<file path="config.mk">
export PLATFORM = ihp-sg13g2
export DESIGN_NAME = bsg_link_ddr_rx_assembler
export DESIGN_NICKNAME = d
export VERILOG_FILES = /design/src/rtl/bsg_link_ddr_rx_assembler.sv
export SDC_FILE = /design/constraint.sdc
export NUM_CORES = 1
export LEC_CHECK = 0
export BUFFER_PORTS_ARGS = -buffer_cell sg13g2_buf_1
export CAP_MARGIN = 0
export CORE_MARGIN = 25
export CORE_UTILIZATION = 55
export CTS_CLUSTER_SIZE = 5
export DETAILED_ROUTE_END_ITERATION = 6
export GPL_TIMING_DRIVEN = 0
export PLACE_DENSITY = 0.78
export SKIP_CTS_REPAIR_TIMING = 1
export SLEW_MARGIN = 40
export SYNTH_ARGS = -nofsm -noshare
export SYNTH_HDL_FRONTEND = slang
export SYNTH_SLANG_ARGS = --single-unit
export TNS_END_PERCENT = 5
</file>
<file path="constraint.sdc">
create_clock -name core_clk_i -period 2.4 [get_ports core_clk_i]
set_input_delay 0.24 -clock core_clk_i [delete_from_list [all_inputs] [get_ports core_clk_i]]
set_output_delay 0.24 -clock core_clk_i [all_outputs]
set_load 0.05 [all_outputs]
</file>
<file path="src/rtl/bsg_link_ddr_rx_assembler.sv">
// bsg_link_ddr_rx_assembler: deskews per-channel DDR words, decodes comma encoding,
// gathers beats into width_p-bit packets and returns credit as token toggles.
module bsg_link_ddr_rx_assembler #(
   parameter int width_p = 16,
   parameter int channel_width_p = 8,
   parameter int num_channels_p = 1,
   parameter int use_extra_data_bit_p = 0,
   parameter int use_encode_p = 0,
   parameter int lg_credit_to_token_decimation_p = 3,
   parameter int ch_fifo_els_p = 2
) (
   input  logic                                            core_clk_i,
   input  logic                                            core_link_reset_i,
   input  logic [num_channels_p-1:0]                       core_ch_valid_i,
   input  logic [num_channels_p-1:0][2*channel_width_p+1:0] core_ch_data_i,
   output logic [num_channels_p-1:0]                       core_ch_ready_o,
   output logic [width_p-1:0]                              core_data_o,
   output logic                                            core_valid_o,
   input  logic                                            core_ready_i,
   output logic [num_channels_p-1:0]                       core_token_r_o
);
   localparam int cw_lp = channel_width_p;
   localparam int ddr_width_lp = 2*cw_lp + use_extra_data_bit_p;
   localparam int beat_width_lp = ddr_width_lp*num_channels_p;
   localparam int piso_ratio_lp = width_p/beat_width_lp;
   localparam int beat_cnt_w_lp = piso_ratio_lp > 1 ? $clog2(piso_ratio_lp) : 1;
   localparam int ptr_w_lp = ch_fifo_els_p > 1 ? $clog2(ch_fifo_els_p) : 1;
   localparam int occ_w_lp = $clog2(ch_fifo_els_p+1);
   localparam int tok_w_lp = lg_credit_to_token_decimation_p;

   logic [num_channels_p-1:0] nonempty;
   logic [num_channels_p-1:0][ddr_width_lp-1:0] head_dec;
   logic beat, last_beat;
   logic valid_q, valid_d;
   logic [beat_cnt_w_lp-1:0] beat_cnt_q, beat_cnt_d;
   logic [width_p-1:0] sipo_q, sipo_d, data_q, data_d, assembled;

   // A beat needs every channel present and room in the output register.
   assign beat = (&nonempty) & (~valid_q | core_ready_i);

   for (genvar i = 0; i < num_channels_p; i++) begin : ch
      logic [2*cw_lp+1:0] mem_q [ch_fifo_els_p];
      logic [ptr_w_lp-1:0] wptr_q, wptr_d, rptr_q, rptr_d;
      logic [occ_w_lp-1:0] occ_q, occ_d;
      logic [tok_w_lp-1:0] tok_cnt_q, tok_cnt_d;
      logic token_q, token_d;
      logic [cw_lp:0] top;
      logic [cw_lp-1:0] bottom;
      logic nonzero, enq;
      logic [1:0] unused_bits;
      assign core_ch_ready_o[i] = occ_q < occ_w_lp'(ch_fifo_els_p);
      assign enq = core_ch_valid_i[i] & core_ch_ready_o[i];
      assign nonempty[i] = occ_q != '0;
      assign core_token_r_o[i] = token_q;
      assign {top, nonzero, bottom} = mem_q[rptr_q];
      assign unused_bits = {top[cw_lp], nonzero};
      // A zero-bottom comma carries only its upper half; the low half is restored as zeros.
      assign head_dec[i] = (use_encode_p != 0 && !nonzero)
         ? {top[ddr_width_lp-cw_lp-1:0], bottom[cw_lp/2-1], bottom[cw_lp-2:cw_lp/2], {(cw_lp/2){1'b0}}}
         : {top[ddr_width_lp-cw_lp-1:0], bottom};
      always_comb begin
         wptr_d = enq ? (wptr_q == ptr_w_lp'(ch_fifo_els_p-1) ? '0 : wptr_q + ptr_w_lp'(1)) : wptr_q;
         rptr_d = beat ? (rptr_q == ptr_w_lp'(ch_fifo_els_p-1) ? '0 : rptr_q + ptr_w_lp'(1)) : rptr_q;
         occ_d = occ_q + occ_w_lp'(enq) - occ_w_lp'(beat);
         tok_cnt_d = beat ? tok_cnt_q + tok_w_lp'(1) : tok_cnt_q;
         token_d = token_q ^ (beat & (&tok_cnt_q));
      end
      always_ff @(posedge core_clk_i) begin
         if (core_link_reset_i) begin
            wptr_q <= '0;
            rptr_q <= '0;
            occ_q <= '0;
            tok_cnt_q <= '0;
            token_q <= 1'b0;
         end else begin
            wptr_q <= wptr_d;
            rptr_q <= rptr_d;
            occ_q <= occ_d;
            tok_cnt_q <= tok_cnt_d;
            token_q <= token_d;
         end
         if (enq) mem_q[wptr_q] <= core_ch_data_i[i];
      end
   end

   assign last_beat = beat_cnt_q == beat_cnt_w_lp'(piso_ratio_lp-1);

   always_comb begin
      assembled = sipo_q;
      for (int k = 0; k < piso_ratio_lp; k++)
         if (beat_cnt_q == beat_cnt_w_lp'(k)) assembled[k*beat_width_lp +: beat_width_lp] = head_dec;
      beat_cnt_d = beat ? (last_beat ? '0 : beat_cnt_q + beat_cnt_w_lp'(1)) : beat_cnt_q;
      sipo_d = beat ? assembled : sipo_q;
      data_d = (beat & last_beat) ? assembled : data_q;
      valid_d = (beat & last_beat) | (valid_q & ~core_ready_i);
   end

   always_ff @(posedge core_clk_i) begin
      if (core_link_reset_i) begin
         beat_cnt_q <= '0;
         sipo_q <= '0;
         data_q <= '0;
         valid_q <= 1'b0;
      end else begin
         beat_cnt_q <= beat_cnt_d;
         sipo_q <= sipo_d;
         data_q <= data_d;
         valid_q <= valid_d;
      end
   end

   assign core_data_o = data_q;
   assign core_valid_o = valid_q;
endmodule

</file>
==> reports/metrics.cfg, run 1 <==
[floorplan]
core_um2=8400
rows=24
pin_count=41
fp.dieW_um=143
die_area_um2=20500
die_h_um=143
start_util_pct=56.9
nWellTaps=0

[run_status]
outcome=finished, violations left
violations=max-fanout violations

[cts]
clkTransAtPathRegs_ns=0.03
clockRootBuffer=buf_4
numCtsBuffers=17
cts_tree=built
clock_path_buffers=2
clkSinkCount=58
clock_latency_ns=0.33
cts_max_level=4

[yosys]
synth_area_leader_cell=dfrbpq_1
yosysWarnings=1
synth_comb_area_leader=multiplexers
synth_compound_area_share_pct=4.55
synth_mux_area_share_pct=20.0
synthTopCellsByCount=dfrbpq_1 (58), mux2_1 (46), nor3_1 (35), a21oi_1 (21), buf_1 (10)
yosys.area_share.simple_pct=10.9
synth_area_leaders=dfrbpq_1 (59%), mux2_1 (17%), nor3_1 (6.6%), a21oi_1 (4.0%), mux2_2 (2.5%)
seq_area_frac_synth_pct=59.4
synth-seq-cells=58
synthesis.area_um2=4780
ys.flop_type=dfrbpq_1
ys_types=23
synthXorXnorAreaFrac_pct=0.607
synth_top_area_share_pct=59.4
yosysMostFrequentCell=dfrbpq_1
syn_inst=211
syn_area_per_cell_um2=22.7

[pwr]
p_leak_nw=189
power_density_nw_per_um2=552
ir_worst_vdd_v=0.00543

[worst_setup_path]
cp-endpoint=core_data_o[4]
critPathCaptureType=flip-flop
start_kind=flip-flop
reg2regPathDepth=6
path_class=reg -> reg
r2r_end=core_data_o[4]
r2r_slack_ns=1.18
worstPathMaxFanout=8
cp.required_ns=2.61
worstPathArrival_ns=1.43

[detailed_routing]
drt_iter0_drc=122
dr.pass1.iters=4
drc_errors=0
ant_nets=0
viasPerCell=5.34
wl_per_cell_um=24.3
via_count=1832
routed_wl_um=8340

[sta]
rsz0062_at_grt=false
post-route-period-util_pct=50.8
tightestPinTransition_ns=0.261
hold_viol=0
skew_ns=0.00516
slew_headroom_pct=89.6
timing.fmax_mhz=819
layout_min_cycle_time_ns=1.22
drv_fanout=1
drv_slew=0
final.setup.tns_ns=0
setup_viol=0

[finish]
final_area_um2=6000
drive_gt1_share_pct=9.91
fillers=381
nets=361
antenna_cells=0
synthToLayoutAreaGrowth_pct=25.4
stdcell_count=343

[global_route]
grt_pass1_wl_um=13000
antenna_found_initial=0
grt_max_degree=17
grt_pass1_vias=1919
grt_overflow=0
grt_usage_pct=6.09

[job]
cap_violations=0

[place]
dp_hpwl_um=6570
port_buffers=38
dp_cells=320
dpl-instance-area_um2=5570
place_congestion=0.463

[worst_hold_path]
hold_path.class=in -> reg

## layout by cell type, fill, tap and decap left out, types with 2 or more instances in the layout
master and n:
mux2_2 6, inv_1 7, buf_1 62, nor2b_2 3
nor3_1 35, a21oi_1 21, o21ai_1 3, buf_4 2
nand3_1 3, mux2_1 46, nor2_1 6, xnor2_1 2
nor2b_1 3, tiehi 58, buf_8 18, buf_2 3
dfrbpq_1 58, nand3b_1 2
## stage by stage
| step | hold WS [ns] | worst slack (ns) | util, % | power, mW |
|---|---|---|---|---|
| 5_1_grt | 0.0818 | 1.08 | 71.4 | 3.46 |
| 6_report | 0.101 | 1.18 | 71.4 | 3.31 |
| 4_1_cts | 0.0965 | 1.16 | 71.4 | 3.33 |
| 3_5_place_dp | 0.282 | 1.03 | 66.3 | 2.54 |
| 2_1_floorplan | 0.295 | 1.45 | - | 2.32 |
| 3_3_place_gp | 0.279 | 1.32 | 65.1 | 2.49 |
## power breakdown
group | internal (mW) | switching, mW | total, mW
registers | 1.65 | 0.0895 | 1.74
clock network | 0.508 | 0.275 | 0.784
logic | 0.329 | 0.462 | 0.790
## critical path, stage by stage (launching register included)
cell and delay, ns:
dfrbpq_1 0.17, buf_2 0.14, buf_4 0.14, buf_1 0.23, mux2_1 0.22, nor3_1 0.13
nor3_1 0.06
## routing by layer
| metal | vias up | track usage (%) | routed length (um) |
|---|---|---|---|
| Metal1 | 1006 | - | - |
| Metal2 | 799 | 16.7 | 4890 |
| Metal3 | 27 | 8.64 | 3310 |
| Metal4 | 0 | 0 | 136 |
| Metal5 | - | 0 | 0 |
## worst min path at each step
stage / startpoint / to / slack, ns / cells past startpoint
after floorplan: ch[0].rptr_q / flip-flop / 0.29 / 2
after global placement: core_data_o[5] / core_data_o[5] / 0.28 / 2
after detailed placement: core_data_o[11] / core_data_o[11] / 0.28 / 2
after CTS: core_ch_valid_i / ch[0].occ_q[1] / 0.1 / 3
after global routing: core_ch_data_i[10] / ch[0].mem_q[1][10] / 0.08 / 2
final: core_ch_valid_i / ch[0].occ_q[1] / 0.10 / 3
## area by class of cell
| class | count | area [um^2] | area share (%) |
|---|---|---|---|
| multi-input combinational | 134 | 1720 | 28.7 |
| timing repair buffer | 52 | 377 | 6.29 |
| sequential | 58 | 2840 | 47.4 |
| tie | 58 | 421 | 7.02 |
| clock buffer | 17 | 392 | 6.54 |
| clock inverter | 6 | 32.7 | 0.545 |
| inverter | 1 | 5.44 | 0.0908 |
| buffer | 17 | 207 | 3.45 |
## state kept, by name, summed over array words and instances, names as in the netlist, named ones only
name / cells
sipo_q: 2
ch.tok_cnt_q: 3
core_valid_o: 1
ch.wptr_q: 1
ch.mem_q: 32
ch.occ_q: 2
core_data_o: 14
core_token_r_o: 1
ch.rptr_q: 1
## logic make-up (layout without fill, tap and decap cells)
family,count (synthesis),after routing
muxes,52,52
xor gates and xnor gates,2,2
other,1,58
DFF,58,58
AOI/OAI and AO/OA,24,24
buffers and inverters,18,93
and+or+nand+nor,56,56
Note: power is estimated with default switching activity, not from simulation.
==> run 2: changes to the inputs <==
clock period = 1.15 ns   (was 2.4 ns; I/O delays follow)
==> reports/metrics.cfg, run 2 (synthesis gave the netlist of run 1 again) <==
[run_status]
outcome=finished, violations left
violations=max-fanout violations

[finish]
drive_gt1_share_pct=10.7  ; +0.80 points
nets=382  ; +5.8%
final_area_um2=6320  ; +5.4%
final_cell_mix=buf_1 (61), dfrbpq_1 (58), tiehi (58)
synthToLayoutAreaGrowth_pct=32.3
antenna_cells=0  ; unchanged
top_register=ch.mem_q
final_common_cell=buf_1
fillers=355  ; -6.8%
largest_register_ffs=32  ; unchanged
stdcell_count=364  ; +6.1%

[pwr]
sequentialPowerShare_pct=51.9  ; -0.6 points
intPower_mw=5.24  ; +110%
swShare_pct=25.0  ; about the same
power_frac_comb_pct=24.5  ; +0.6 points
ir_worst_vdd_v=0.0112  ; +110%
pwr-share-clk_pct=23.6  ; about the same
p_switching_mw=1.74  ; +110%
power_density_nw_per_um2=1100  ; +100%
p_leak_nw=176  ; -6.7%
power_mw=6.98  ; +110%

[detailed_routing]
viasPerCell=5.27  ; -1.4%
drc_errors=0  ; unchanged
via_count=1917  ; +4.6%
ant_nets=0  ; unchanged
drt_iter0_drc=119  ; -2.5%
dr.pass1.iters=4  ; unchanged
wl_per_cell_um=23.7  ; -2.5%
routed_wl_um=8630  ; +3.5%

[worst_setup_path]
cp.required_ns=1.36  ; -1.25 ns
path_class=in -> reg
worstPathArrival_ns=1.32  ; -0.11 ns
critPathCaptureType=flip-flop
cp_slowest_stage_delay_ns=0.35  ; +0.12 ns
start_kind=input port
slowest_stage=dlygate4sd3_1
cp_cell_sequence=dlygate4sd3_1 -> buf_1 -> nor2b_2 -> nor2b_2 -> buf_8 -> buf_16 -> buf_4 -> mux2_1
r2r_slack_ns=0.07  ; -1.11 ns
worstPathMaxFanout=8  ; unchanged
critPathMostFrequentCell=nor2b_2

[global_route]
grt_usage_pct=6.09  ; unchanged
grt_max_degree=17  ; unchanged
grt_pass1_wl_um=13000  ; unchanged
antenna_found_initial=0  ; unchanged
grt_pass1_vias=1919  ; unchanged
grt_overflow=0  ; unchanged

[floorplan]
rows=24  ; unchanged
die_h_um=143  ; unchanged
die_area_um2=20500  ; unchanged
nWellTaps=0  ; unchanged
fp.dieW_um=143  ; unchanged
core_um2=8400  ; unchanged
pin_count=41  ; unchanged
start_util_pct=56.9  ; unchanged

[sta]
post-route-period-util_pct=96.5
tightestPinTransition_ns=0.249  ; -0.0116 ns
hold_viol=0  ; unchanged
drv_slew=0  ; unchanged
slew_headroom_pct=90.1  ; +0.46 points
rsz0062_at_grt=true
skew_ns=0.00333  ; -0.00184 ns
layout_min_cycle_time_ns=1.11
drv_fanout=1  ; unchanged
holdWs_ns=0.0547  ; -0.0458 ns
setup_viol=0  ; unchanged
timing.fmax_mhz=901

[cts]
cts_max_level=4  ; unchanged
cts_tree=built
numCtsBuffers=17  ; unchanged
clkSinkCount=58  ; unchanged
clkTransAtPathRegs_ns=0.03  ; about the same
clockRootBuffer=buf_4
clock_latency_ns=0.33  ; about the same
clock_path_buffers=2  ; unchanged

[place]
port_buffers=38  ; unchanged
dp_hpwl_um=6570  ; unchanged
place_congestion=0.463  ; unchanged
dpl-instance-area_um2=5570  ; unchanged
dp_cells=320  ; unchanged

[job]
cap_violations=0  ; unchanged

[worst_hold_path]
hold_path.class=in -> reg

==> run 2: stage by stage <==
step	setup TNS (ns)	setup slack [ns]	utilization, %
finish	0	0.0398	75.2
CTS	-1.33	-0.0934	71.4
floorplan	0	0.200	-
global route	-0.00525	-0.00472	75.2
global placement	0	0.179	65.1
detailed placement	-1.39	-0.0985	66.3
==> run 2: routing by layer <==
metal | up-vias | global-route usage (%) | wire length (um)
Metal5 | - | 0 | 0
Metal4 | 0 | 0 | 99
Metal3 | 22 | 8.64 | 3390
Metal2 | 848 | 16.7 | 5140
Metal1 | 1047 | - | -
==> run 2: final timing paths <==
kind	depth (start not counted)	startpoint	endpoint
setup reg to reg	6	flip-flop	core_data_o[4]
hold / removal	3	core_link_reset_i	ch[0].occ_q[0]
setup / recovery	8	core_ch_valid_i	ch[0].mem_q[0][16]
hold reg to reg	2	core_data_o[3]	core_data_o[3]
==> run 2: layout make-up <==
class,instances,area [um^2],share of cell area [%]
Timing Repair Buffer,73,704,11.1
Clock inverter,6,32.7,0.516
Tie cell,58,421,6.66
Inverter,1,5.44,0.0861
Buffer,17,207,3.27
Sequential cell,58,2840,44.9
Clock buffer,17,392,6.20
Multi-Input combinational cell,134,1720,27.2
==> run 2: power by group through the flow <==
| stage | sequential [mW] | combinational, mW | clock [mW] |
|---|---|---|---|
| 6_report | 3.62 | 1.71 | 1.65 |
| 5_1_grt | 3.67 | 1.85 | 1.76 |
| 4_1_cts | 3.63 | 1.66 | 1.66 |
| 3_5_place_dp | 3.65 | 1.65 | 0 |
| 3_3_place_gp | 3.63 | 1.56 | 0 |
| 2_1_floorplan | 3.94 | 0.904 | 0 |
==> run 2: critical path, delay by kind of cell <==
family / cells / cell delay, ns
buffers and inverters: 5 / 0.73
and+or+nand+nor: 2 / 0.31
muxes: 1 / 0.17
==> run 3: changes to the inputs <==
CORE_UTILIZATION = 35   (was 55)
PLACE_DENSITY = 0.52   (was 0.78)
RECOVER_POWER = 100   (was default)
==> reports/metrics.cfg, run 3 (synthesis gave the netlist of run 1 again) <==
[sta]
drv_fanout=1  ; unchanged
timing.fmax_mhz=930  ; +3.3%
setup_viol=0  ; unchanged
post-route-period-util_pct=93.5  ; -3.1 points
slew_headroom_pct=88.5  ; -1.5 points
rsz0062_at_grt=false
drv_slew=0  ; unchanged
holdWs_ns=0.0563  ; +0.00164 ns
final.setup.tns_ns=0  ; unchanged
setup_slack_ns=0.0751  ; +0.0353 ns
tightestPinTransition_ns=0.287  ; +0.0381 ns
skew_ns=0.00453  ; +0.00121 ns
hold_viol=0  ; unchanged
layout_min_cycle_time_ns=1.07  ; -0.0353 ns

[cts]
cts_tree=built
clock_path_buffers=2  ; unchanged
clock_latency_ns=0.33  ; about the same
clkSinkCount=58  ; unchanged
clockRootBuffer=buf_4
clkTransAtPathRegs_ns=0.03  ; about the same
cts_max_level=4  ; unchanged
numCtsBuffers=17  ; unchanged

[finish]
synthToLayoutAreaGrowth_pct=31.6
stdcell_count=362  ; -0.55%
largest_register_ffs=32  ; unchanged
final_common_cell=buf_1
multiInputGateArea_um2=1720  ; unchanged
final_core_util_pct=47.8  ; -27 points
antenna_cells=0  ; unchanged
fillers=769  ; +120%
ff_latch_area_um2=2840  ; about the same
final_cell_mix=buf_1 (61), tiehi (58), dfrbpq_1 (57)
drive_gt1_share_pct=10.5  ; -0.22 points
nets=380  ; -0.52%
top_register=ch.mem_q

[worst_setup_path]
path_class=reg -> reg
start_kind=flip-flop
cp.required_ns=1.36  ; about the same
cp_slowest_stage_delay_ns=0.21  ; -0.14 ns
worstPathMaxFanout=8  ; unchanged
cp_cell_sequence=nor2b_2 -> nor2b_2 -> buf_8 -> buf_16 -> buf_4 -> mux2_1
worstPathArrival_ns=1.29  ; -0.03 ns
critPathCaptureType=flip-flop
critPathMostFrequentCell=nor2b_2
slowest_stage=dfrbpq_2
reg2reg_from=ch[0].occ_q[1]
startpoint=ch[0].occ_q[1]

[pwr]
sequentialPowerShare_pct=52.1  ; +0.2 points
power_frac_comb_pct=24.2  ; -0.3 points
power_density_nw_per_um2=1100  ; about the same
ir_worst_vdd_v=0.00892  ; -21%
swShare_pct=24.7  ; -0.23 points
p_leak_nw=467  ; +160%
p_switching_mw=1.72  ; -1.4%
pwr-share-clk_pct=23.7  ; about the same
intPower_mw=5.23  ; -0.17%

[global_route]
grt_max_degree=17  ; unchanged
antenna_found_initial=0  ; unchanged
grt_pass1_vias=1936  ; +0.89%
grt_usage_pct=4.50  ; -1.6 points
grt_pass1_wl_um=13300  ; +2.0%
grt_overflow=0  ; unchanged

[detailed_routing]
routed_wl_um=8800  ; +2.0%
wl_metal2_um=4930  ; -4.0%
wl_per_cell_um=24.3  ; +2.6%
drt_iter0_drc=50  ; -58%
via_count=1849  ; -3.5%
dr.pass1.iters=4  ; unchanged
drc_errors=0  ; unchanged
ant_nets=0  ; unchanged
viasPerCell=5.11  ; -3.0%
dr_wl_metal4_um=29  ; -71%
metal3WireLength_um=3840  ; +13%

[floorplan]
nWellTaps=0  ; unchanged
die_area_um2=27800  ; +36%
start_util_pct=36.3  ; -21 points
core_um2=13200  ; +57%
fp.dieW_um=167  ; +17%
rows=30  ; +25%
pin_count=41  ; unchanged
die_h_um=167  ; +17%

[run_status]
outcome=finished, violations left
violations=max-fanout violations

[place]
pre_cts_slack_ns=-0.137  ; -0.0382 ns
port_buffers=38  ; unchanged
place_congestion=0.464  ; +0.17%
dp_hpwl_um=6610  ; +0.49%
dp_cells=320  ; unchanged

[worst_hold_path]
hold_path_startpoint=core_link_reset_i
hold_path.class=in -> reg

[job]
cap_violations=0  ; unchanged

[run 3: changes by cell type in the layout (fill, tap and decap cells not counted), sizes merged]
cell and delta:
buf -2
[run 3: area by class of cell]
| class | instances | share of cell area [%] |
|---|---|---|
| inverters | 1 | 0.0865 |
| clock inverters | 6 | 0.519 |
| tie cells | 58 | 6.69 |
| repair buffers | 71 | 10.9 |
| clock buffers | 17 | 6.23 |
| plain buffers | 17 | 3.06 |
| multi-input cells | 134 | 27.3 |
| flip-flops and latches | 58 | 45.2 |
[run 3: metal layers]
layer	global-route usage, %	up-vias	part of all wire [%]
Metal1	-	1034	-
Metal2	11.1	805	56
Metal3	7.34	10	44
Metal4	0	0	0.33
Metal5	0	-	0
[run 3: stage by stage]
stage          area (um^2)  total power [mW]
4_1_cts               6000              6.97
3_3_place_gp          5470              5.23
2_1_floorplan         5190              4.84
6_report              6290              6.95
5_1_grt               6290              7.30
3_5_place_dp          5570              5.31
[run 3: worst max-delay path, delay by kind of cell (launching register included)]
family                 cells  cell delay [ns]
buffers and inverters      3             0.32
and+or+nand+nor            2             0.26
muxes                      1             0.18
DFF                        1             0.21
[run 3: worst paths after layout]
path	end	slack, ns	cells past startpoint
min	ch[0].occ_q[0]	0.06	3
min reg2reg	core_data_o[3]	0.29	2
max reg2reg	ch[0].mem_q[0][12]	0.08	6
max	ch[0].mem_q[0][12]	0.08	6
[run 3: power groups by stage]
stage	Sequential, mW	Clock, mW	Combinational, mW
floorplan	3.94	0	0.904
global placement	3.64	0	1.59
detailed placement	3.65	0	1.65
CTS	3.63	1.68	1.66
global route	3.67	1.78	1.85
finish	3.62	1.65	1.68
